This run uses the IHP SG13G2 PDK with a modified .lib file. The gates' delay, capacitance and power values were changed, so the results differ from those of the original IHP SG13G2. The other PDK files (.lef, .gds, wire RC) are unchanged.

### src/rtl/maxima_list.sv
// Sorted top-DEPTH maxima store: inserts search results by shifting, streams and clears the list on frame end.
// Optional build macro MAXIMA_DEDUP_EN rejects candidates whose key matches a neighbouring stored key.
module maxima_list #(
  parameter int DEPTH = 16,
  parameter int WIDTH = 25,
  parameter int KEY_W = 16
) (
  input  logic                         clk,
  input  logic                         reset,
  input  logic                         ins_valid,
  output logic                         ins_ready,
  input  logic [WIDTH-1:0]             ins_data,
  input  logic [4:0]                   ins_index,
  input  logic                         frame_end,
  output logic [DEPTH-1:0][WIDTH-1:0]  maximas,
  output logic [4:0]                   count,
  output logic                         out_valid,
  input  logic                         out_ready,
  output logic [WIDTH-1:0]             out_data,
  output logic                         out_last,
  output logic [2:0]                   state_dbg
);
  // Handshakes: a beat transfers on the rising edge where valid && ready are both high;
  // out_valid/out_data hold steady while out_ready is low.
  localparam int PW = (DEPTH > 1) ? $clog2(DEPTH) : 1;
  localparam int CW = 5;
  localparam logic [CW-1:0] DEPTH_C = CW'(DEPTH);

  typedef enum logic [2:0] {
    S_IDLE  = 3'd0,
    S_SHIFT = 3'd1,
    S_WRITE = 3'd2,
    S_DUMP  = 3'd3,
    S_CLEAR = 3'd4
  } state_t;

  state_t state, state_n;

  logic [PW-1:0]    p, p_m1, idx_r, idx_w, rd;
  logic [WIDTH-1:0] data_r;
  logic             dump_pend;
  logic [CW-1:0]    idx_sel, rd_ext;
  logic             reject_c, dup_c, accept;

  assign state_dbg = state;
  assign p_m1      = p - PW'(1);
  assign idx_sel   = (ins_index < count) ? ins_index : count;
  assign idx_w     = idx_sel[PW-1:0];
  assign reject_c  = (ins_index >= DEPTH_C);
  assign rd_ext    = {{(CW-PW){1'b0}}, rd};
  assign out_data  = maximas[rd];

  always_comb begin
    dup_c = 1'b0;
`ifdef MAXIMA_DEDUP_EN
    if ((idx_sel < count) && (maximas[idx_w][KEY_W-1:0] == ins_data[KEY_W-1:0]))
      dup_c = 1'b1;
    if ((idx_w != '0) && (maximas[idx_w - PW'(1)][KEY_W-1:0] == ins_data[KEY_W-1:0]))
      dup_c = 1'b1;
`endif
  end

  always_ff @(posedge clk or posedge reset) begin
    if (reset) state <= S_IDLE;
    else       state <= state_n;
  end

  always_comb begin
    state_n   = state;
    ins_ready = 1'b0;
    accept    = 1'b0;
    out_valid = 1'b0;
    out_last  = 1'b0;
    case (state)
      S_IDLE: begin
        ins_ready = !dump_pend && !frame_end;
        if (frame_end || dump_pend) begin
          state_n = S_DUMP;
        end else if (ins_valid && !reject_c && !dup_c) begin
          accept  = 1'b1;
          state_n = (idx_sel == DEPTH_C - CW'(1)) ? S_WRITE : S_SHIFT;
        end
      end
      S_SHIFT: begin
        if (p_m1 == idx_r) state_n = S_WRITE;
      end
      S_WRITE: begin
        // A frame_end landing on the write cycle itself is folded in here.
        state_n = (dump_pend || frame_end) ? S_DUMP : S_IDLE;
      end
      S_DUMP: begin
        out_valid = (rd_ext < count);
        out_last  = out_valid && (rd_ext == count - CW'(1));
        if (count == '0)                          state_n = S_CLEAR;
        else if (out_valid && out_ready && out_last) state_n = S_CLEAR;
      end
      S_CLEAR: state_n = S_IDLE;
      default: state_n = S_IDLE;
    endcase
  end

  always_ff @(posedge clk or posedge reset) begin
    if (reset) begin
      maximas   <= '0;
      count     <= '0;
      p         <= PW'(DEPTH-1);
      idx_r     <= '0;
      data_r    <= '0;
      rd        <= '0;
      dump_pend <= 1'b0;
    end else begin
      if ((state == S_SHIFT || state == S_WRITE) && frame_end)
        dump_pend <= 1'b1;
      case (state)
        S_IDLE: begin
          if (accept) begin
            data_r <= ins_data;
            idx_r  <= idx_w;
            p      <= PW'(DEPTH-1);
          end
        end
        S_SHIFT: begin
          maximas[p] <= maximas[p_m1];
          p          <= p_m1;
        end
        S_WRITE: begin
          maximas[idx_r] <= data_r;
          if (count != DEPTH_C) count <= count + CW'(1);
        end
        S_DUMP: begin
          if (out_valid && out_ready) rd <= rd + PW'(1);
        end
        S_CLEAR: begin
          maximas   <= '0;
          count     <= '0;
          rd        <= '0;
          dump_pend <= 1'b0;
        end
        default: ;
      endcase
    end
  end
endmodule

### config.mk
export PLATFORM = ihp-sg13g2
export DESIGN_NAME = maxima_list
export DESIGN_NICKNAME = d
export VERILOG_FILES = /design/src/rtl/maxima_list.sv
export SDC_FILE = /design/constraint.sdc
export NUM_CORES = 2
export LEC_CHECK = 0
export BUFFER_PORTS_ARGS = -buffer_cell sg13g2_buf_2
export CAP_MARGIN = 20
export CORE_MARGIN = 20
export CORE_UTILIZATION = 40
export CTS_CLUSTER_SIZE = 8
export DETAILED_ROUTE_END_ITERATION = 7
export LIB_FILES = /design/modified/sg13g2_stdcell_typ_1p20V_25C.lib
export MAX_ROUTING_LAYER = Metal4
export PLACE_DENSITY = 0.61
export SETUP_SLACK_MARGIN = 0.3
export SYNTH_ARGS = -nofsm -noshare
export SYNTH_HDL_FRONTEND = slang
export SYNTH_SLANG_ARGS = --single-unit
### constraint.sdc
create_clock -name clk -period 12.8 [get_ports clk]
set_input_delay 0.64 -clock clk [delete_from_list [all_inputs] [get_ports clk]]
set_output_delay 0.64 -clock clk [all_outputs]
set_load 0.005 [all_outputs]
### ihp-sg13g2_excerpts/config.mk
# Excerpt of ihp-sg13g2/config.mk
# A value set with ?= is a default, which the design's own settings replace.
export DONT_USE_CELLS += \
sg13g2_lgcp_1 \
sg13g2_sighold \
sg13g2_slgcp_1 \
sg13g2_dfrbp_2
export IO_PLACER_V ?= Metal2
export IO_PLACER_H ?= Metal3
export MIN_ROUTING_LAYER    ?= Metal2
export MAX_ROUTING_LAYER    ?= Metal5
### ihp-sg13g2_excerpts/tech.lef
# Excerpt of ihp-sg13g2/lef/sg13g2_tech.lef
LAYER Metal2
  TYPE ROUTING ;
  DIRECTION VERTICAL ;
  PITCH 0.48 ;
  WIDTH 0.20 ;
END Metal2
LAYER Metal3
  TYPE ROUTING ;
  DIRECTION HORIZONTAL ;
  PITCH 0.42 ;
  WIDTH 0.20 ;
END Metal3
LAYER Metal4
  TYPE ROUTING ;
  DIRECTION VERTICAL ;
  PITCH 0.48 ;
  WIDTH 0.20 ;
END Metal4
LAYER Metal5
  TYPE ROUTING ;
  DIRECTION HORIZONTAL ;
  PITCH 0.42 ;
  WIDTH 0.20 ;
END Metal5
# Excerpt of ihp-sg13g2/lef/sg13g2_stdcell.lef
SITE CoreSite
  CLASS CORE ;
  SIZE 0.48 BY 3.78 ;
END CoreSite
### ihp-sg13g2_excerpts/setRC.tcl
# Excerpt of ihp-sg13g2/setRC.tcl
# kohm/um and pF/um, for estimates until the routed wires are extracted.
set_layer_rc -layer Metal2 -resistance 2.53519E-03 -capacitance 1.69121E-04
set_layer_rc -layer Metal3 -resistance 1.54329E-03 -capacitance 1.82832E-04
set_layer_rc -layer Metal4 -resistance 6.31424E-04 -capacitance 1.66454E-04
set_layer_rc -layer Metal5 -resistance 6.84051E-04 -capacitance 8.57431E-05
set_wire_rc -signal -resistance 2.07259E-03 -capacitance 1.73072E-04
set_wire_rc -clock -resistance 2.48603E-03 -capacitance 1.44812E-04
### ihp-sg13g2_excerpts/modified/cells.lib
/* modified .lib: these are not the original PDK's values */
/* An excerpt, not the whole library; the values are the modified ones that the flow read. Cells:
   for some kinds of gate, the type with the most total area after synthesis. It also covers part of
   the worst setup path after synthesis. Delay tables are given for some arcs of that path, cut to
   the rows and columns near its slews and loads. Where several tables fit an arc's edges, the
   slowest sets its delay; tables that set no delay on this path are left out. The other tables are
   samples, cut to their first index points. Everything else is left out. */
/* /design/modified/sg13g2_stdcell_typ_1p20V_25C.lib (modified) */
library (sg13g2_stdcell_typ_1p20V_25C) {
  delay_model : table_lookup;
  capacitive_load_unit (1,pf);
  leakage_power_unit : "1pW";
  time_unit : "1ns";
  voltage_unit : "1V";
  nom_voltage : 1.2;
  power_lut_template (POWER_7x7ds1) {
    variable_1 : input_transition_time;
    variable_2 : total_output_net_capacitance;
  }
  lu_table_template (TIMING_DELAY_7x7ds1) {
    variable_1 : input_net_transition;
    variable_2 : total_output_net_capacitance;
  }
  power_lut_template (passive_POWER_7x1ds1) {
    variable_1 : input_transition_time;
  }
  cell (sg13g2_a22oi_1) {
    area : 10.8486;
    cell_leakage_power : 154.14;
    pin (Y) {
      direction : "output";
      function : "!((A1*A2)+(B1*B2))";
      max_capacitance : 0.3;
      timing () {
        related_pin : "A1";
        timing_sense : negative_unate;
        timing_type : combinational;
        cell_rise (TIMING_DELAY_7x7ds1) {
          index_1 ("0.0186, 0.0966");
          index_2 ("0.001, 0.0234");
          values ( \
            "0.0681349, 0.233793", \
            "0.103355, 0.275759" \
          );
        }
      }
    }
    pin (A1) {
      direction : "input";
      capacitance : 0.00297947;
    }
    pin (A2) {
      direction : "input";
      capacitance : 0.00297186;
    }
    pin (B1) {
      direction : "input";
      capacitance : 0.00291636;
    }
    pin (B2) {
      direction : "input";
      capacitance : 0.00289477;
    }
  }
  cell (sg13g2_and2_1) {
    area : 9.072;
    cell_leakage_power : 154.123;
    pin (X) {
      direction : "output";
      function : "(A*B)";
      max_capacitance : 0.3;
      timing () {
        related_pin : "A";
        timing_sense : positive_unate;
        timing_type : combinational;
        cell_rise (TIMING_DELAY_7x7ds1) {
          index_1 ("0.0186, 0.0966");
          index_2 ("0.001, 0.0234");
          values ( \
            "0.103424, 0.210728", \
            "0.15364, 0.262462" \
          );
        }
      }
    }
    pin (A) {
      direction : "input";
      capacitance : 0.00272054;
    }
    pin (B) {
      direction : "input";
      capacitance : 0.00271365;
    }
  }
  cell (sg13g2_buf_1) {
    area : 7.2576;
    cell_leakage_power : 69.4997;
    pin (X) {
      direction : "output";
      function : "A";
      max_capacitance : 0.3;
      timing () {
        related_pin : "A";
        timing_sense : positive_unate;
        timing_type : combinational;
        cell_rise (TIMING_DELAY_7x7ds1) {
          index_1 ("0.0186, 0.0966");
          index_2 ("0.0648, 0.108");
          values ( \
            "0.263134, 0.400105", \
            "0.301747, 0.438927" \
          );
        }
      }
    }
    pin (A) {
      direction : "input";
      capacitance : 0.00181071;
    }
  }
  cell (sg13g2_buf_2) {
    area : 9.072;
    pin (X) {
      direction : "output";
      function : "A";
      max_capacitance : 0.6;
      timing () {
        related_pin : "A";
        timing_sense : positive_unate;
        timing_type : combinational;
        cell_rise (TIMING_DELAY_7x7ds1) {
          index_1 ("0.0186, 0.0966");
          index_2 ("0.001, 0.0468, 0.078");
          values ( \
            "0.0639179, 0.14387, 0.193762", \
            "0.1066, 0.187784, 0.237622" \
          );
        }
      }
    }
    pin (A) {
      direction : "input";
      capacitance : 0.00209541;
    }
  }
  cell (sg13g2_dfrbpq_1) {
    area : 48.9888;
    cell_leakage_power : 398.202;
    pin (Q) {
      direction : "output";
      function : "IQ";
      max_capacitance : 0.3;
      timing () {
        related_pin : "CLK";
        timing_sense : non_unate;
        timing_type : rising_edge;
        cell_rise (TIMING_DELAY_7x7ds1) {
          index_1 ("0.0186, 0.0966");
          index_2 ("0.001, 0.0234, 0.039");
          values ( \
            "0.234468, 0.332334, 0.397308", \
            "0.290824, 0.389553, 0.454701" \
          );
        }
      }
    }
    pin (CLK) {
      direction : "input";
      capacitance : 0.00235423;
      internal_power () {
        rise_power (passive_POWER_7x1ds1) {
          index_1 ("0.0186, 0.0966, 0.174");
          values ( \
            "0.0157969, 0.0152445, 0.0152823" \
          );
        }
      }
    }
    pin (D) {
      direction : "input";
      capacitance : 0.00120668;
    }
    pin (RESET_B) {
      direction : "input";
      capacitance : 0.00432366;
    }
    ff (IQ,IQN) {
      clear : "RESET_B'";
      clocked_on : "CLK";
      next_state : "D";
    }
  }
  cell (sg13g2_inv_1) {
    area : 5.4432;
    cell_leakage_power : 68.6735;
    pin (Y) {
      direction : "output";
      function : "!(A)";
      max_capacitance : 0.3;
      timing () {
        related_pin : "A";
        timing_sense : negative_unate;
        timing_type : combinational;
        cell_rise (TIMING_DELAY_7x7ds1) {
          index_1 ("0.0186, 0.0966, 0.174");
          index_2 ("0.001, 0.0234");
          values ( \
            "0.027968, 0.11546", \
            "0.0541734, 0.173235", \
            "0.0672646, 0.219001" \
          );
        }
      }
    }
    pin (A) {
      direction : "input";
      capacitance : 0.00324022;
    }
  }
  cell (sg13g2_mux4_1) {
    area : 38.1024;
    cell_leakage_power : 371.98;
    pin (X) {
      direction : "output";
      function : "(A0*(!S0*!S1))+(A1*(S0*!S1))+(A2*(!S0*S1))+(A3*(S0*S1))";
      max_capacitance : 0.3;
      timing () {
        related_pin : "A2";
        timing_sense : positive_unate;
        timing_type : combinational;
        cell_fall (TIMING_DELAY_7x7ds1) {
          index_1 ("0.0186, 0.0966, 0.174");
          index_2 ("0.001, 0.0234");
          values ( \
            "0.256525, 0.378909", \
            "0.304762, 0.427162", \
            "0.342977, 0.465686" \
          );
        }
      }
      timing () {
        related_pin : "S0";
        timing_sense : negative_unate;
        timing_type : combinational;
        when : "(A2 * !A3 * S1)";
        cell_fall (TIMING_DELAY_7x7ds1) {
          index_1 ("0.3294, 0.6408, 1.263");
          index_2 ("0.001, 0.0234");
          values ( \
            "0.44824, 0.569832", \
            "0.532077, 0.654073", \
            "0.653812, 0.776619" \
          );
        }
      }
      internal_power () {
        related_pin : "S1";
        rise_power (POWER_7x7ds1) {
          index_1 ("0.0186, 0.0966");
          index_2 ("0.001, 0.0234");
          values ( \
            "0.0113034, 0.0117582", \
            "0.0117494, 0.0123003" \
          );
        }
      }
    }
    pin (A0) {
      direction : "input";
      capacitance : 0.00311629;
    }
    pin (A1) {
      direction : "input";
      capacitance : 0.00309091;
    }
    pin (A2) {
      direction : "input";
      capacitance : 0.00311478;
    }
    pin (A3) {
      direction : "input";
      capacitance : 0.00318395;
    }
    pin (S0) {
      direction : "input";
      capacitance : 0.00923863;
    }
    pin (S1) {
      direction : "input";
      capacitance : 0.00562022;
    }
  }
  cell (sg13g2_nand2_1) {
    area : 7.2576;
    cell_leakage_power : 55.247;
    pin (Y) {
      direction : "output";
      function : "!(A*B)";
      max_capacitance : 0.3;
      timing () {
        related_pin : "A";
        timing_sense : negative_unate;
        timing_type : combinational;
        cell_rise (TIMING_DELAY_7x7ds1) {
          index_1 ("0.0186, 0.0966");
          index_2 ("0.001, 0.0234, 0.039");
          values ( \
            "0.0215821, 0.0825173, 0.123591", \
            "0.0415203, 0.123037, 0.165576" \
          );
        }
      }
      internal_power () {
        related_pin : "B";
        rise_power (POWER_7x7ds1) {
          index_1 ("0.0186, 0.0966");
          index_2 ("0.001, 0.0234");
          values ( \
            "0.00234014, 0.00251714", \
            "0.00215713, 0.00235383" \
          );
        }
      }
    }
    pin (A) {
      direction : "input";
      capacitance : 0.00268391;
    }
    pin (B) {
      direction : "input";
      capacitance : 0.00276965;
    }
  }
  cell (sg13g2_nor2_1) {
    area : 7.2576;
    cell_leakage_power : 53.9003;
    pin (Y) {
      direction : "output";
      function : "!(A+B)";
      max_capacitance : 0.3;
      timing () {
        related_pin : "A";
        timing_sense : negative_unate;
        timing_type : combinational;
        cell_rise (TIMING_DELAY_7x7ds1) {
          index_1 ("0.0186, 0.0966, 0.174");
          index_2 ("0.001, 0.0234, 0.039");
          values ( \
            "0.0612439, 0.252459, 0.383536", \
            "0.0957915, 0.297898, 0.429417", \
            "0.114563, 0.337546, 0.470742" \
          );
        }
      }
    }
    pin (A) {
      direction : "input";
      capacitance : 0.00334475;
    }
    pin (B) {
      direction : "input";
      capacitance : 0.00321097;
    }
  }
  cell (sg13g2_o21ai_1) {
    area : 9.072;
    cell_leakage_power : 79.7832;
    pin (Y) {
      direction : "output";
      function : "!((A1+A2)*B1)";
      max_capacitance : 0.3;
      timing () {
        related_pin : "A1";
        timing_sense : negative_unate;
        timing_type : combinational;
        cell_rise (TIMING_DELAY_7x7ds1) {
          index_1 ("0.0186, 0.0966, 0.174");
          index_2 ("0.001, 0.0234, 0.039");
          values ( \
            "0.0761993, 0.254935, 0.377322", \
            "0.108697, 0.291876, 0.414586", \
            "0.129828, 0.323492, 0.446651" \
          );
        }
      }
    }
    pin (A1) {
      direction : "input";
      capacitance : 0.00357384;
    }
    pin (A2) {
      direction : "input";
      capacitance : 0.00354104;
    }
    pin (B1) {
      direction : "input";
      capacitance : 0.00340221;
    }
  }
  cell (sg13g2_or2_1) {
    area : 9.072;
    cell_leakage_power : 75.8307;
    pin (X) {
      direction : "output";
      function : "(A+B)";
      max_capacitance : 0.3;
      timing () {
        related_pin : "A";
        timing_sense : positive_unate;
        timing_type : combinational;
        cell_rise (TIMING_DELAY_7x7ds1) {
          index_1 ("0.0186, 0.0966");
          index_2 ("0.001, 0.0234");
          values ( \
            "0.0518574, 0.112554", \
            "0.086048, 0.147226" \
          );
        }
      }
    }
    pin (A) {
      direction : "input";
      capacitance : 0.00195031;
    }
    pin (B) {
      direction : "input";
      capacitance : 0.00181472;
    }
  }
  cell (sg13g2_xnor2_1) {
    area : 14.5152;
    cell_leakage_power : 241.511;
    pin (Y) {
      direction : "output";
      function : "!(A^B)";
      max_capacitance : 0.3;
      timing () {
        related_pin : "A";
        timing_sense : non_unate;
        timing_type : combinational;
        cell_rise (TIMING_DELAY_7x7ds1) {
          index_1 ("0.0186, 0.0966, 0.174");
          index_2 ("0.001, 0.0234");
          values ( \
            "0.0495005, 0.169638", \
            "0.0745634, 0.198911", \
            "0.090133, 0.224194" \
          );
        }
      }
    }
    pin (A) {
      direction : "input";
      capacitance : 0.00607153;
    }
    pin (B) {
      direction : "input";
      capacitance : 0.00549537;
    }
  }
}
(results with the modified .lib)
* Use of the excerpt's cells after synthesis *
cells by type
  library cell                   number  area of all instances (µm²)
  dfrbpq_1                       446     21849.0
  mux4_1                         235     8954.1
  nand2_1                        583     4231.2
  a22oi_1                        334     3623.4
  buf_1                          283     2053.9
  o21ai_1                        129     1170.3
  buf_2                          80      725.8
  inv_1                          97      528.0
  nor2_1                         60      435.5
  and2_1                         23      208.7
  or2_1                          16      145.2
  xnor2_1                        5       72.6
  types not in the excerpt (28)  499     7025.4
  all cells                      2790    51022.8

* Cell delays on the worst setup path before layout *
Ideal clock, no wire load.

launch
  kind = register to output
  launch clock arrival = 0.0000 ns

arcs
  library cell  timing arc  edge in and out  input slew (ns)  fanout  output load (pF)  cell delay (ns)  output arrival (ns)
  dfrbpq_1      CLK->Q      rise->rise       0.0000           1       0.0021            0.2260           0.2260
  buf_2         A->X        rise->rise       0.0322           6       0.0197            0.1041           0.3300
  buf_2         A->X        rise->rise       0.0590           7       0.0143            0.1094           0.4395
  buf_1         A->X        rise->rise       0.0482           9       0.0991            0.3866           0.8261
  mux4_1        S0->X       rise->fall       0.4664           1       0.0031            0.4964           1.3224
  mux4_1        A2->X       fall->fall       0.0732           1       0.0050            0.3121           1.6346

end of the path
  data arrival time = 1.6346 ns
  data required time = 12.1600 ns
  path slack = 10.5254 ns

(results with the modified .lib)
==> results_dict.tcl <==
set metrics [dict create \
    outcome "completed" \
    drv_fanout 0 \
    cp-end-kind "output port" \
    final_common_cell "nand2_1" \
    tritoncts "done" \
    fin_nets 3357 \
    antenna_left 0 \
    p_leak_nw 4860 \
    syn_area_per_cell_um2 18.3 \
    hpwl_mm 139 \
    r2r_cells 11 \
    initialDrtViolationCount 2650 \
    ir_drop_mv 4.21 \
    total_power_w 0.00879 \
    synthCells 2790 \
    cts-htree-levels 3 \
    fp.dieH_um 397 \
    yosys_warnings 1 \
    crit_type "flip-flop to output port" \
    grt_pass1_vias 25371 \
    overflow 0 \
    postCtsSetupBuffers 0 \
    drive_gt1_share_pct 17.6 \
    area_growth_syn_to_layout_pct 11.7 \
    wire_per_inst_um 53.2 \
    dr.pass1.iters 5 \
    die-area_um2 158000 \
    netlist_area_um2 51000 \
    period_share_pct 31.4 \
    ctsHoldBuffers 0 \
    grt_pass1_wl_mm 243 \
    drt-metal2-wl_mm 83.1 \
    finalWeightedCongestion 0.778 \
    mostFrequentLayoutCells "nand2_1, buf_2, dfrbpq_1, buf_1, a22oi_1" \
    setup_viol 0 \
    syn-num-nets 2825 \
    hold_end "dump_pend" \
    grt_max_degree 9 \
    metal3_length_mm 79.6 \
    diodes 0 \
    holdPathStages 2 \
    ctsResizeCount 0 \
    slew_headroom_pct 52.0 \
    drc 0 \
    hp-start "dump_pend" \
    taps 0 \
    vias_per_cell 8.08 \
    r2r-start "p[0]" \
    numClockSinks 446 \
    worstPathRequired_ns 12.16 \
    die_w_um 397 \
    antenna_found_initial 0 \
    dr_wl_metal4_mm 14.0 \
    hold_class "flip-flop to flip-flop" \
    reg2reg_setup_slack_ns 9.04 \
    synth-main-ff-cell "dfrbpq_1" \
    hold_viol_final 0 \
    power_density_nw_per_um2 154 \
    worst_ep_arrival_time_ns 3.38 \
    crit_fanout 8 \
    cts_buffers 65 \
    core-area_um2 125000 \
    tightest_slew_ns 1.20 \
    clock_latency_ns 0.33 \
    floorplan.io_pins 471 \
    timing.max_cap.violations 0 \
    port_buffers 470 \
    cts.path.max_buffers 3 \
    path_clk_slew_ns 0.03 \
    start_util_pct 40.7 \
    vias 26818 \
    wirelength_mm 177 \
    rsz0062_at_grt "false" \
    seq_area_frac_synth_pct 42.8 \
    fmax_mhz 249 \
    num_rows 93 \
    startpoint_type "flip-flop" \
    tns_ns 0 \
    finalClockSkew_ns 0.00784 \
    maxSlewViolCount 0 \
    root_buffer "buf_16" \
    grt_usage_pct 19.3 \
    ys_ff_latch 446 \
    yosysUniqueCellTypes 40 \
    rr_endpoint "maximas[105]" \
    post-route-min-period_ns 4.02 \
]
## routing by layer
layer	track usage [%]	share of wire [%]	up-vias
Metal1	-	-	11745
Metal2	33.6	47	13348
Metal3	22.3	45	1725
Metal4	0.996	7.9	0
Metal5	-	0	-
## worst max-delay path by stage
stage,end,start,cells after the start
after floorplan,count[0],reset,1
after global placement,out_data[7],rd[1],8
after detailed placement,out_data[7],rd[1],8
after CTS,out_data[7],rd[1],8
after global routing,out_data[7],rd[1],8
final,out_data[7],rd[1],8
## critical path, stage by stage (launching register included)
cell and delay (ns):
dfrbpq_1 0.56, buf_1 0.37, buf_1 0.31, buf_1 0.37, buf_1 0.36, buf_1 0.34, mux4_1 0.32, mux4_1 0.32
buf_2 0.11
## synth_stat cells (all sizes together) (12+ instances only)
library cell	number	area share [%]
and2	24	0.43
mux4	235	18
dfrbpq	446	43
nand2	583	8.3
buf	435	8.6
nor2	63	0.92
nor3	21	0.52
nand3	14	0.25
a221oi	91	2.6
inv	119	1.4
nand2b	22	0.39
o21ai	129	2.3
or2	16	0.28
nor2b	14	0.26
a22oi	334	7.1
a21o	12	0.30
mux2	82	2.9
a21oi	103	1.9
## cell type report
| cell class | instances | area (um2) |
|---|---|---|
| flip-flops and latches | 446 | 21800 |
| clock inverters | 1 | 7.26 |
| inverters | 119 | 691 |
| fillers | 7296 | 68400 |
| clock buffers | 65 | 2950 |
| repair buffers | 900 | 7380 |
| multi-input cells | 1790 | 24100 |
## sequential cells by signal, summed over array words and instances (netlist names)
signal,flops
state_dbg,3
rd,4
data_r,25
idx_r,4
count,5
p,4
dump_pend,1
maximas,400
## metrics by stage
step | instance area [um2] | util [%] | setup WS [ns] | instances | hold WS [ns]
floorplan | 51000 | - | 2.49 | 2790 | 0.461
global placement | 54100 | 43.1 | 9.21 | 3255 | 0.446
detailed placement | 54100 | 43.1 | 9.13 | 3255 | 0.460
CTS | 57000 | 45.5 | 8.73 | 3321 | 0.469
global route | 57000 | 45.5 | 8.52 | 3321 | 0.509
finish | 57000 | 45.5 | 8.78 | 3321 | 0.472
## report_power, final
group          switching (W)  total (W)  internal (W)
combinational        0.00137    0.00338       0.00201
sequential          0.000282    0.00358       0.00330
clock               0.000379    0.00182       0.00144
total                0.00203    0.00879       0.00675
## logic make-up (layout without fill, tap and decap cells)
| family | after synthesis | in the layout | synth area share [%] |
|---|---|---|---|
| xor+xnor | 9 | 9 | 0.256 |
| compound gates | 669 | 669 | 14.2 |
| simple gates | 795 | 795 | 12.4 |
| mux | 317 | 317 | 20.5 |
| flops | 446 | 446 | 42.8 |
| buf+inv | 554 | 1085 | 9.91 |
(Power assumes the default switching activity.)
